--- src/rtl/elevator_scan_ctrl_if.sv ---
// Car controller bundle: call/sensor inputs from the panel, position and status back out.
interface elevator_scan_ctrl_if #(
  parameter int FLOORS  = 4,
  parameter int FLOOR_W = 2
);
  logic [FLOORS-1:0]  call_btn;
  logic               sos;
  logic               overweight;
  logic [FLOORS-1:0]  call_led;
  logic [FLOOR_W-1:0] floor_idx;
  logic [FLOORS-1:0]  floor_onehot;
  logic               door_open;
  logic               moving;
  logic               dir_up;
  logic               sos_mode;
  logic               weight_limit_exceeded;

  modport master (
    output call_btn, sos, overweight,
    input  call_led, floor_idx, floor_onehot, door_open, moving, dir_up,
           sos_mode, weight_limit_exceeded
  );
  modport slave (
    input  call_btn, sos, overweight,
    output call_led, floor_idx, floor_onehot, door_open, moving, dir_up,
           sos_mode, weight_limit_exceeded
  );
endinterface

--- src/rtl/elevator_scan_ctrl.sv ---
// SCAN-order elevator car controller: latches calls, runs door/move timers,
// handles SOS halt and overweight departure inhibit.
module elevator_scan_ctrl #(
  parameter int FLOORS     = 4,
  parameter int FLOOR_W    = 2,
  parameter int MOVE_TICKS = 5,
  parameter int DOOR_TICKS = 2
) (
  input  logic               clk,
  input  logic               rst_n,
  elevator_scan_ctrl_if.slave bus
);
  localparam int MT_W = $clog2(MOVE_TICKS + 1);
  localparam int DT_W = $clog2(DOOR_TICKS + 1);
  localparam logic [MT_W-1:0]    MT   = MT_W'(MOVE_TICKS);
  localparam logic [DT_W-1:0]    DT   = DT_W'(DOOR_TICKS);
  localparam logic [FLOOR_W-1:0] TOPF = FLOOR_W'(FLOORS - 1);

  typedef enum logic [1:0] {S_IDLE, S_DOOR, S_MOVING, S_HALT} st_e;

  st_e                state;
  logic [FLOORS-1:0]  call_led;
  logic [FLOOR_W-1:0] floor_idx;
  logic [MT_W-1:0]    move_tmr;
  logic [DT_W-1:0]    door_tmr;
  logic               door_open, moving, dir_up, sos_mode, wle;

  logic [FLOORS-1:0]  oh, nxt_oh, btn_set, calls;
  logic [FLOOR_W-1:0] nxt;
  logic               here_served, above, below, nxt_above, nxt_below;
  logic               ahead, behind, nxt_ahead, stop;

  always_comb begin
    oh = '0;
    oh[floor_idx] = 1'b1;
    nxt = floor_idx;
    if (dir_up && floor_idx != TOPF)     nxt = floor_idx + 1'b1;
    else if (!dir_up && floor_idx != '0) nxt = floor_idx - 1'b1;
    nxt_oh = '0;
    nxt_oh[nxt] = 1'b1;
    btn_set = sos_mode ? '0 : bus.call_btn;
    here_served = 1'b0;
    // A call at the floor where the door is already open is served on the spot.
    if (state == S_IDLE || state == S_DOOR) begin
      here_served = |(btn_set & oh);
      btn_set     = btn_set & ~oh;
    end
    calls = call_led | btn_set;
    above = 1'b0; below = 1'b0; nxt_above = 1'b0; nxt_below = 1'b0;
    for (int i = 0; i < FLOORS; i++) begin
      if (FLOOR_W'(i) > floor_idx) above     = above | call_led[i];
      if (FLOOR_W'(i) < floor_idx) below     = below | call_led[i];
      if (FLOOR_W'(i) > nxt)       nxt_above = nxt_above | calls[i];
      if (FLOOR_W'(i) < nxt)       nxt_below = nxt_below | calls[i];
    end
    ahead     = dir_up ? above : below;
    behind    = dir_up ? below : above;
    nxt_ahead = dir_up ? nxt_above : nxt_below;
    stop = (|(calls & nxt_oh)) | !nxt_ahead | (nxt == '0) | (nxt == TOPF) | sos_mode | bus.sos;
  end

  always_ff @(posedge clk) begin
    if (!rst_n) begin
      state     <= S_IDLE;
      call_led  <= '0;
      floor_idx <= '0;
      move_tmr  <= '0;
      door_tmr  <= '0;
      door_open <= 1'b1;
      moving    <= 1'b0;
      dir_up    <= 1'b1;
      sos_mode  <= 1'b0;
      wle       <= 1'b0;
    end else begin
      wle <= bus.overweight;
      case (state)
        S_IDLE: begin
          call_led <= calls;
          if (here_served) door_tmr <= DT;
          if (bus.sos) begin
            state <= S_HALT; sos_mode <= 1'b1; call_led <= '0;
          end else if (ahead) begin
            state <= S_DOOR; door_tmr <= DT;
          end else if (behind) begin
            state <= S_DOOR; door_tmr <= DT; dir_up <= ~dir_up;
          end
        end
        S_DOOR: begin
          call_led <= calls;
          if (bus.sos) begin
            state <= S_HALT; sos_mode <= 1'b1; call_led <= '0;
          end else if (wle || here_served) begin
            door_tmr <= DT;
          end else if (door_tmr > DT_W'(1)) begin
            door_tmr <= door_tmr - 1'b1;
          end else if (ahead) begin
            state <= S_MOVING; door_open <= 1'b0; moving <= 1'b1; move_tmr <= MT;
          end else if (behind) begin
            dir_up <= ~dir_up; door_tmr <= DT;
          end else begin
            state <= S_IDLE;
          end
        end
        S_MOVING: begin
          // SOS is only latched here; the segment always completes.
          sos_mode <= sos_mode | bus.sos;
          call_led <= calls;
          if (move_tmr > MT_W'(1)) begin
            move_tmr <= move_tmr - 1'b1;
          end else begin
            floor_idx <= nxt;
            if (stop) begin
              moving <= 1'b0; door_open <= 1'b1;
              if (sos_mode || bus.sos) begin
                state <= S_HALT; sos_mode <= 1'b1; call_led <= '0;
              end else begin
                state <= S_DOOR; door_tmr <= DT; call_led <= calls & ~nxt_oh;
              end
            end else begin
              move_tmr <= MT;
            end
          end
        end
        S_HALT: begin
          call_led <= '0;
          if (!bus.sos) begin
            state <= S_IDLE; sos_mode <= 1'b0;
          end
        end
        default: state <= S_IDLE;
      endcase
    end
  end

  assign bus.call_led              = call_led;
  assign bus.floor_idx             = floor_idx;
  assign bus.floor_onehot          = oh;
  assign bus.door_open             = door_open;
  assign bus.moving                = moving;
  assign bus.dir_up                = dir_up;
  assign bus.sos_mode              = sos_mode;
  assign bus.weight_limit_exceeded = wle;
endmodule

--- src/flat_wrapper.sv ---
// flat-port wrapper written by rule: the top's interface ports become plain ports
module elevator_scan_ctrl_flat 
#(
  parameter int FLOORS     = 4,
  parameter int FLOOR_W    = 2,
  parameter int MOVE_TICKS = 5,
  parameter int DOOR_TICKS = 2
)
  (clk, rst_n, bus_call_btn, bus_sos, bus_overweight, bus_call_led, bus_floor_idx, bus_floor_onehot, bus_door_open, bus_moving, bus_dir_up, bus_sos_mode, bus_weight_limit_exceeded);
  elevator_scan_ctrl_if #(.FLOORS(FLOORS), .FLOOR_W(FLOOR_W)) bus_i ();
  input  logic clk;
  input  logic rst_n;
  input wire logic [$bits(bus_i.call_btn)-1:0] bus_call_btn;
  input wire logic [$bits(bus_i.sos)-1:0] bus_sos;
  input wire logic [$bits(bus_i.overweight)-1:0] bus_overweight;
  output wire logic [$bits(bus_i.call_led)-1:0] bus_call_led;
  output wire logic [$bits(bus_i.floor_idx)-1:0] bus_floor_idx;
  output wire logic [$bits(bus_i.floor_onehot)-1:0] bus_floor_onehot;
  output wire logic [$bits(bus_i.door_open)-1:0] bus_door_open;
  output wire logic [$bits(bus_i.moving)-1:0] bus_moving;
  output wire logic [$bits(bus_i.dir_up)-1:0] bus_dir_up;
  output wire logic [$bits(bus_i.sos_mode)-1:0] bus_sos_mode;
  output wire logic [$bits(bus_i.weight_limit_exceeded)-1:0] bus_weight_limit_exceeded;
  assign bus_i.call_btn = bus_call_btn;
  assign bus_i.sos = bus_sos;
  assign bus_i.overweight = bus_overweight;
  assign bus_call_led = bus_i.call_led;
  assign bus_floor_idx = bus_i.floor_idx;
  assign bus_floor_onehot = bus_i.floor_onehot;
  assign bus_door_open = bus_i.door_open;
  assign bus_moving = bus_i.moving;
  assign bus_dir_up = bus_i.dir_up;
  assign bus_sos_mode = bus_i.sos_mode;
  assign bus_weight_limit_exceeded = bus_i.weight_limit_exceeded;
  elevator_scan_ctrl #(.FLOORS(FLOORS), .FLOOR_W(FLOOR_W), .MOVE_TICKS(MOVE_TICKS), .DOOR_TICKS(DOOR_TICKS)) u_core (.clk(clk), .rst_n(rst_n), .bus(bus_i));
endmodule
--- config.mk ---
export PLATFORM = ihp-sg13g2
export DESIGN_NAME = elevator_scan_ctrl_flat
export DESIGN_NICKNAME = d
export VERILOG_FILES = /design/src/rtl/elevator_scan_ctrl_if.sv /design/src/rtl/elevator_scan_ctrl.sv /design/src/flat_wrapper.sv
export SDC_FILE = /design/constraint.sdc
export NUM_CORES = 1
export LEC_CHECK = 0
export ABC_AREA = 1
export BUFFER_PORTS_ARGS = -buffer_cell sg13g2_buf_2
export CAP_MARGIN = 20
export CORE_UTILIZATION = 59
export CTS_BUF_LIST = sg13g2_buf_8
export CTS_CLUSTER_DIAMETER = 80
export DETAILED_ROUTE_END_ITERATION = 12
export PLACE_DENSITY = 0.8
export SYNTH_ARGS = -nofsm -noshare
export SYNTH_HDL_FRONTEND = slang
export SYNTH_SLANG_ARGS = --single-unit
--- constraint.sdc ---
create_clock -name clk -period 1.4 [get_ports clk]
set_clock_uncertainty 0.05 [all_clocks]
set_input_delay 0.21 -clock clk [delete_from_list [all_inputs] [get_ports clk]]
set_output_delay 0.21 -clock clk [all_outputs]
set_load 0.02 [all_outputs]
==> After elaboration in Yosys (flattened, before gate mapping) <==
Cells that the tools add are included.
{ "op_classes": {"addsub": 4, "multipliers": 0, "n_div": 0, "magnitude_cmp": 18, "n_eq_ne": 22, "shift": 0, "muxes": 89, "n_bitwise": 23, "reduce_logical": 25} }
{ "op_table": {"columns": ["op", "n"], "rows": [
  ["$mux W2", 26],
  ["$mux W1", 41],
  ["$mux W4", 6],
  ["$reduce_and A7 Y1", 3],
  ["$mux W3", 6],
  ["$and A4 B4 Y4", 4],
  ["$ne A2 B2 Y1 const B", 8],
  ["$or A1 B1 Y1", 14],
  ["$pmux W4 S3", 1],
  ["$ne A3 B3 Y1 const B", 3],
  ["$gt A2 B2 Y1 const A", 4],
  ["$lt A1 B2 Y1 const A", 4],
  ["$ne A4 B3 Y1 const B", 2],
  ["$not A4 Y4", 2],
  ["$pmux W2 S4", 1],
  ["$reduce_or A4 Y1", 2],
  ["$eq A2 B2 Y1 const B", 3],
  ["$lt A2 B3 Y1 const B", 2],
  ["$ne A2 B1 Y1 const B", 3],
  ["$pmux W1 S2", 3],
  ["$pmux W2 S3", 1],
  ["$pmux W3 S2", 1],
  ["$reduce_and A6 Y1", 1],
  ["$reduce_bool A2 Y1", 3],
  ["other kinds (23)", 37]
]} }
{ "word_totals": {"regBits": 18, "latch_bits": 0, "mem_bits_rw": 0, "romBits": 0, "inputBits": 8, "out_inout_bits": 15, "word_cells": 191, "memories": 0} }

==> Logic depth before layout (Yosys ltp) <==
Gate-level depths: netlist (run 1).
{ "logic_depth": {"word_depth": 23, "depth_mapped": 15, "mapped_depth_nobuf": 15} }

==> Least setup slack after synthesis (run 1) <==
Ideal clock, no wire load.
{ "synth_timing": {"path_type": "reg2reg", "startpoint": "register u_core.floor_idx[1] (netlist: u_core.bus.floor_idx[1])", "endpoint": "register u_core.door_open (netlist: u_core.bus.door_open)", "arrival_time_ps": 1153, "path_slack_ps": 78, "path_stages_with_launch": 14, "path_buffers": 1, "path_cell_list": "dfrbpq_1 -> buf_16 -> nor2_2 -> nand2_1 -> nand2b_2 -> nand2_1 -> nor2_1 -> nand2_1 -> nor2b_2 -> nand2_2 -> nand2_1 -> nand2_2 -> nand2_1 -> a21o_1"} }
{ "synth_via": {"elab_chain_len": 22, "word_cells_on_any_way": 74, "classes_between": "2 x add/sub; 16 x order compare; 5 x eq/ne; 22 x mux; 18 x bitwise; 11 x reduce/logical"} }
{ "synth_rtl": {"columns": ["element", "line", "rtl"], "rows": [
  ["start: declaration", "elevator_scan_ctrl.sv:23", "logic [FLOOR_W-1:0] floor_idx;"],
  ["start signal: assignment", "elevator_scan_ctrl.sv:111", "floor_idx <= nxt;"],
  ["$lt A2 B3 Y1 (not written as such) / $ge A2 B1 Y1 (equally long branches)", "elevator_scan_ctrl.sv:35", "oh[floor_idx] = 1'b1;"],
  ["$logic_and A1 B1 Y1 (not written as such)", "elevator_scan_ctrl.sv:35", null],
  ["$mux W1 (not written as such)", "elevator_scan_ctrl.sv:35", null],
  ["$demux W1 S2 (*)", "elevator_scan_ctrl.sv:35", null],
  ["named net bus_floor_onehot[0]", "flat_wrapper.sv:18", "output wire logic [$bits(bus_i.floor_onehot)-1:0] bus_floor_onehot;"],
  ["$not A4 Y4", "elevator_scan_ctrl.sv:46", "btn_set = btn_set & ~oh;"],
  ["$and A4 B4 Y4", "elevator_scan_ctrl.sv:46", null],
  ["$mux W4", "elevator_scan_ctrl.sv:44", "if (state == S_IDLE || state == S_DOOR) begin"],
  ["[... 3 more ...]", null, null],
  ["$mux W1", "elevator_scan_ctrl.sv:54", "if (FLOOR_W'(i) < nxt) nxt_below = nxt_below | calls[i];"],
  ["$or A1 B1 Y1", "elevator_scan_ctrl.sv:54", null],
  ["$mux W1", "elevator_scan_ctrl.sv:54", null],
  ["$mux W1", "elevator_scan_ctrl.sv:58", "nxt_ahead = dir_up ? nxt_above : nxt_below;"],
  ["$logic_not A1 Y1", "elevator_scan_ctrl.sv:59", "stop = (|(calls & nxt_oh)) | !nxt_ahead | (nxt == '0) | (nxt == TOPF) | sos_mode | bus.sos;"],
  ["$or A1 B1 Y1 (5 in series)", "elevator_scan_ctrl.sv:59", null],
  ["$ne A2 B1 Y1 (no line)", null, null],
  ["$reduce_and A7 Y1 (no line) (*)", null, null],
  ["end signal: assignment", "elevator_scan_ctrl.sv:69", "door_open <= 1'b1;"],
  ["end signal: assignment", "elevator_scan_ctrl.sv:97", "state <= S_MOVING; door_open <= 1'b0; moving <= 1'b1; move_tmr <= MT;"],
  ["end signal: assignment", "elevator_scan_ctrl.sv:113", "moving <= 1'b0; door_open <= 1'b1;"],
  ["end: declaration", "elevator_scan_ctrl.sv:26", "logic door_open, moving, dir_up, sos_mode, wle;"]
]} }
The timed path passes the listed nets; every way through them passes the cells marked *.
A chain may end at the register's enable or synchronous reset.

==> Worst setup path in the final report (run 1) <==
{ "layout_timing": {"startpoint": "register u_core.floor_idx[1] (netlist: u_core.bus.floor_idx[1])", "endpoint": "register u_core.door_tmr[0]"} }
{ "layout_via": {"elab_chain_len": 22, "word_cells_on_any_way": 82, "classes_between": "2 x add/sub; 16 x order compare; 5 x eq/ne; 30 x mux; 18 x bitwise; 11 x reduce/logical"} }
{ "layout_rtl": {"columns": ["element", "line", "rtl"], "rows": [
  ["$lt A2 B3 Y1 (not written as such) / $ge A2 B1 Y1 (equally long branches)", "elevator_scan_ctrl.sv:35", null],
  ["$logic_and A1 B1 Y1 (not written as such)", "elevator_scan_ctrl.sv:35", null],
  ["$mux W1 (not written as such)", "elevator_scan_ctrl.sv:35", null],
  ["$demux W1 S2", "elevator_scan_ctrl.sv:35", null],
  ["$not A4 Y4", "elevator_scan_ctrl.sv:46", null],
  ["$and A4 B4 Y4", "elevator_scan_ctrl.sv:46", null],
  ["$mux W4", "elevator_scan_ctrl.sv:44", null],
  ["$or A4 B4 Y4", "elevator_scan_ctrl.sv:48", "calls = call_led | btn_set;"],
  ["[... 2 more ...]", null, null],
  ["$mux W1 (on tied branches)", "elevator_scan_ctrl.sv:54, elevator_scan_ctrl.sv:53", null],
  ["$or A1 B1 Y1 (on tied branches)", "elevator_scan_ctrl.sv:54, elevator_scan_ctrl.sv:53", null],
  ["$mux W1 (on tied branches)", "elevator_scan_ctrl.sv:54, elevator_scan_ctrl.sv:53", null],
  ["$mux W1", "elevator_scan_ctrl.sv:58", null],
  ["$logic_not A1 Y1", "elevator_scan_ctrl.sv:59", null],
  ["$or A1 B1 Y1 (5 in series)", "elevator_scan_ctrl.sv:59", null],
  ["$ne A2 B1 Y1 (no line)", null, null],
  ["$reduce_and A7 Y1 (no line)", null, null],
  ["end signal: assignment", "elevator_scan_ctrl.sv:95", "door_tmr <= door_tmr - 1'b1;"],
  ["end: declaration", "elevator_scan_ctrl.sv:25", "logic [DT_W-1:0] door_tmr;"]
]} }
Parallel ways exist; a longest one is shown, timed or not. The select of a mux whose other input is x is not followed.

==> flow_summary.json, run 1 <==
{
  "die_x_um": 99.5,
  "vias": 1510,
  "nets": 281,
  "drv_slew": 0,
  "syn_area_per_cell_um2": 11.7,
  "post_route_cells_drive_above_1_share_pct": 23.4,
  "worstPathBufferInverterCount": 2,
  "setup_violations": 1,
  "period_minus_slack_ps": 1410,
  "num_rows": 16,
  "place.detailed.hpwl_um": 4020,
  "boundaryPins": 23,
  "cp_max_fo": 4,
  "h-tree-depth": 2,
  "n_antenna_cell": 0,
  "critPathArrivalTime_ps": 1380,
  "synthCells": 210,
  "min_period_over_period_pct": 101,
  "ys_warn_count": 1,
  "cap_violations": 0,
  "clk_path_buf_depth": 2,
  "slew_headroom_pct": 90.0,
  "ys_types": 22,
  "setup_tns_ps": -11.6,
  "violations": "setup timing",
  "synth_area_leaders": "dfrbpq_1, nand2_1, nor2_1, a21oi_1, inv_1",
  "r2r_start": "u_core.bus.floor_idx[1]$_SDFFE_PN0P_",
  "drv_fanout": 0,
  "tightest_slew_ps": 252,
  "clockRootBuffer": "buf_8",
  "grt_max_degree": 8,
  "die_h_um": 99.5,
  "drt_wl_total_um": 5250,
  "crit_family": "simple AND/OR/NAND/NOR gates",
  "syn_area_um2": 2450,
  "start_util_pct": 63.5,
  "status": "finished with violations",
  "crit_chain": "buf_2 > nor2_2 > nand2_2 > nand3_1 > o21ai_1 > nand2_2 > nand3_1 > nand2_2 > inv_2 > nand3_1 > a21oi_2",
  "place_ws_ps": 7.02,
  "die_area_um2": 9900,
  "whs_ps": 165,
  "seq_area_frac_synth_pct": 35.9,
  "slowest_delay_ps": 250,
  "path_class": "register to register",
  "gr-usage-all-layers_pct": 7.35,
  "antenna_found_initial": 0,
  "clkLatencyLatePin_ps": 140,
  "detail-route-antenna-nets": 0,
  "detail_route.vias_per_cell": 5.53,
  "startpoint": "u_core.bus.floor_idx[1]$_SDFFE_PN0P_",
  "cts_buffers": 5,
  "slowest_stage": "o21ai_1",
  "pwr_density_cell_nw_per_um2": 843,
  "critPathLaunchType": "register",
  "nWellTaps": 0,
  "drt_iter0_drc": 159,
  "cts_tree": "done",
  "post_drt_wl_per_cell_um": 19.2,
  "portBuffers": 22,
  "syn2layout_area_growth_pct": 24.9,
  "finalHoldViolCount": 0,
  "routabilityCongestion": 0.471,
  "core-area_um2": 3860,
  "p_leak_nw": 67.3,
  "layout_commonest_cell": "nand2_1",
  "worstSetupEndpointType": "register",
  "overflow": 0,
  "drc": 0,
  "ys_ff_latch": 18,
  "clk_pin_slew_ps": 20,
  "rsz0062_at_grt": "true",
  "grt_pass1_wl_um": 7830,
  "finalPower_mw": 2.58,
  "synth_top_area_cell": "dfrbpq_1",
  "worstHoldStart": "bus_overweight",
  "most-common-layout-cells": "nand2_1, inv_1, nor2_1",
  "fillers": 182,
  "drt_first_pass_iters": 4,
  "cp_data_required_time_ps": 1360,
  "synth.top_cell.area_share_pct": 35.9,
  "worst_slack_ps": -11.6,
  "irDropWorstVdd_uv": 13300,
  "grt_pass1_vias": 1341,
  "hp-class": "input pin to register",
  "clock-sinks": 18,
  "fmax_mhz": 708
}
[per-stage QoR]
stage	utilization (%)	area, µm²	std cells
4_1_cts	76.1	2940	266
3_3_place_gp	72.8	2810	259
5_1_grt	79.4	3060	273
2_1_floorplan	-	2580	227
3_5_place_dp	72.8	2810	259
6_report	79.4	3060	273
[sequential cells by signal, indices dropped and copies added (netlist names)]
signal and flops:
u_core.bus.sos_mode 1, u_core.bus.call_led 4, u_core.move_tmr 3, u_core.state 2, u_core.bus.dir_up 1, u_core.bus.weight_limit_exceeded 1
u_core.bus.floor_idx 2, u_core.door_tmr 2, u_core.bus.door_open 1, u_core.bus.moving 1
[final timing paths]
check	end	slack, ps	depth (start not counted)
setup / recovery	u_core.door_tmr[0]$_SDFFE_PN0P_	-10	11
hold / removal	u_core.bus.weight_limit_exceeded$_SDFF_PN0_	170	3
setup reg to reg	u_core.door_tmr[0]$_SDFFE_PN0P_	-10	11
hold reg to reg	u_core.bus.door_open$_SDFFE_PN1P_	270	1
[area by class of cell]
class | count | area, µm² | area share (%)
Timing Repair Buffer | 41 | 356 | 11.6
Sequential cell | 18 | 887 | 29.0
Inverter | 33 | 196 | 6.39
Clock buffer | 5 | 118 | 3.85
Tie cell | 18 | 131 | 4.26
Multi-Input combinational cell | 156 | 1370 | 44.6
Clock inverter | 2 | 10.9 | 0.355
[logic make-up (layout without fill, tap and decap cells)]
family	count (synthesis)	after routing	synth area share, %
other cells	1	18	0.296
buf+inv	35	81	9.84
compound gates	30	30	11.3
simple gates	126	126	42.6
flops	18	18	35.9
[synthesized netlist by cell type]
cell type	number
a21o_1	1
a21oi_1	18
a22oi_1	1
and2_1	1
buf_16	1
buf_2	1
dfrbpq_1	18
inv_1	29
inv_2	4
nand2_1	52
nand2_2	10
nand2b_1	4
nand2b_2	2
nand3_1	12
nand4_1	2
nor2_1	27
nor2_2	3
nor2b_1	4
nor2b_2	2
nor3_1	7
o21ai_1	10
tiehi	1
[per-layer routing]
metal / vias to the layer above / wire length (µm) / GRT usage (%)
Metal3: 89 / 2230 / 11.3
Metal5: - / 0 / 0
Metal4: 0 / 510 / 0.404
Metal1: 778 / - / -
Metal2: 643 / 2510 / 18.7
[power by group]
group / internal, mW / switching [mW]
Clock: 0.267 / 0.143
Combinational: 0.454 / 0.731
Sequential: 0.891 / 0.0971
[repair_timing]
item | CTS | global route
endpoints found under the setup margin | 0 | 10
hold buffers | 0 | 0
setup buffers | 0 | 7
gates resized for setup | 0 | 19
[worst min-delay path, stage by stage]
cell	delay, ps
buf_2	60
nand2_1	30
inv_1	20
No activity file was read; power rests on OpenSTA's default activity.
==> run 2: changes to the inputs <==
--- a/config.mk
+++ b/config.mk
@@ -8,6 +8,7 @@
 export ABC_AREA = 1
 export BUFFER_PORTS_ARGS = -buffer_cell sg13g2_buf_2
 export CAP_MARGIN = 20
+export CORE_MARGIN = 30
 export CORE_UTILIZATION = 59
 export CTS_BUF_LIST = sg13g2_buf_8
 export CTS_CLUSTER_DIAMETER = 80
==> run 2 against run 1 <==
Count of clock-buffer cells in the layout did not move. Largest cell class unchanged. Clock power barely moved. The flow now finishes without violations. Maximum frequency rose by 5.8%. Critical path depth rose by 3. Critical path type unchanged. Register-to-register slack improved by 80 ps. First-iteration DRC count fell by 18%.
==> flow_summary.json, run 2 (synthesized netlist as in run 1, its figures left out) <==
{
  "instances_no_fill": 274,
  "post_route_cells_drive_above_1_share_pct": 25.5,
  "pwr_density_cell_nw_per_um2": 847,
  "clk_pin_slew_ps": 30,
  "detail_route.vias_per_cell": 5.65,
  "clk_path_buf_depth": 2,
  "clockRootBuffer": "buf_8",
  "slew_headroom_pct": 92.6,
  "routabilityCongestion": 0.529,
  "largest_reg_flops": 4,
  "core-area_um2": 3860,
  "min_period_over_period_pct": 95.3,
  "worstPathBufferInverterCount": 1,
  "drc": 0,
  "portBuffers": 22,
  "hp-class": "input pin to register",
  "drv_fanout": 0,
  "die_h_um": 124,
  "gr-usage-all-layers_pct": 4.77,
  "reg_top3": "u_core.bus.call_led x4, u_core.move_tmr x3",
  "boundaryPins": 23,
  "drt_first_pass_iters": 4,
  "setup_violations": 0,
  "period_minus_slack_ps": 1330,
  "place.detailed.hpwl_um": 4460,
  "dp_cells": 257,
  "n_antenna_cell": 0,
  "cap_violations": 0,
  "clkLatencyLatePin_ps": 140,
  "grt_pass1_vias": 1414,
  "path_class": "register to register",
  "rsz0062_at_grt": "true",
  "cts_tree": "done",
  "overflow": 0,
  "status": "complete, no violations",
  "cp_data_required_time_ps": 1380,
  "crit_chain": "buf_8 > nor2_2 > nand2_2 > nand2b_2 > nand3_1 > nand2b_1 > nand2_1 > nor2b_2 > nand2_2 > nand2_1 > nand2_2 > nand2_2 > nand2_1 > nor2b_1",
  "critPathArrivalTime_ps": 1310,
  "cts_buffers": 5,
  "worstSetupEndpointType": "register",
  "die_x_um": 124,
  "critPathLaunchType": "register",
  "die_area_um2": 15500,
  "most-common-layout-cells": "nand2_1, inv_1, nor2_1",
  "p_leak_nw": 64.7,
  "fmax_mhz": 750,
  "layout_commonest_cell": "nand2_1",
  "clock-sinks": 18,
  "grt_pass1_wl_um": 8500,
  "cp_max_fo": 8,
  "tightest_slew_ps": 185,
  "nets": 282,
  "slowest_stage": "dfrbpq_2",
  "largest_register": "u_core.bus.call_led",
  "post_drt_wl_per_cell_um": 20.8,
  "finalHoldViolCount": 0,
  "crit_family": "simple AND/OR/NAND/NOR gates",
  "slowest_delay_ps": 190,
  "syn2layout_area_growth_pct": 25.9,
  "vias": 1549,
  "drt_iter0_drc": 130,
  "num_rows": 16,
  "finalPower_mw": 2.62,
  "hold_buffers": 0,
  "detail-route-antenna-nets": 0,
  "h-tree-depth": 2,
  "nWellTaps": 0,
  "irDropWorstVdd_uv": 9030,
  "drt_wl_total_um": 5710,
  "drv_slew": 0,
  "cpMostUsedCell": "nand2_2",
  "antenna_found_initial": 0,
  "grt_max_degree": 9,
  "start_util_pct": 63.5
}
-- run 2: timing repair --
item,in CTS,in global routing
pin swaps,0,10
endpoints found under the hold margin,0,0
gates resized for setup,1,20
endpoints found under the setup margin,5,8
setup buffers,0,10
-- run 2: final timing paths --
kind / start / end / slack, ps / cells after the start
worst max-delay path: u_core.bus.floor_idx[1]$_SDFFE_PN0P_ / u_core.state[0]$_SDFFE_PN0P_ / 70 / 14
worst min-delay path: bus_overweight / u_core.bus.weight_limit_exceeded$_SDFF_PN0_ / 170 / 3
worst max register to register: u_core.bus.floor_idx[1]$_SDFFE_PN0P_ / u_core.state[0]$_SDFFE_PN0P_ / 70 / 14
worst min register to register: u_core.move_tmr[0]$_SDFFE_PN0P_ / u_core.move_tmr[0]$_SDFFE_PN0P_ / 250 / 1
-- run 2: through the flow --
step	instance area, µm²	setup WS [ps]	setup TNS [ps]	utilization (%)	hold WS [ps]
finish	3090	66.3	0	80.0	169
global placement	2810	54.2	0	72.8	232
global route	3090	-25.1	-105	80.0	181
floorplan	2580	77.8	0	-	220
CTS	2940	12.5	0	76.2	163
detailed placement	2810	-22.1	-38.5	72.8	243
-- run 2: routing by layer --
layer	global-route usage [%]	vias up	wire, µm
Metal2	12.2	699	2970
Metal3	7.41	71	2370
Metal4	0	0	361
Metal1	-	779	-
Metal5	0	-	0
-- run 2: power by group --
part           switching [mW]  internal (mW)
clock                   0.141          0.267
sequential             0.0901          0.891
combinational           0.759          0.468
total                   0.990           1.63
-- run 2: worst min-delay path, stage by stage --
cell	delay, ps
buf_2	60
nand2_1	30
inv_1	30
-- run 2: final cells by class --
cell class	count	area [µm²]
Clock buffer	5	118
Clock inverter	2	10.9
Fill cell	186	773
Inverter	33	191
Multi-Input combinational cell	156	1390
Sequential cell	18	887
Tie cell	18	131
Timing Repair Buffer	42	363
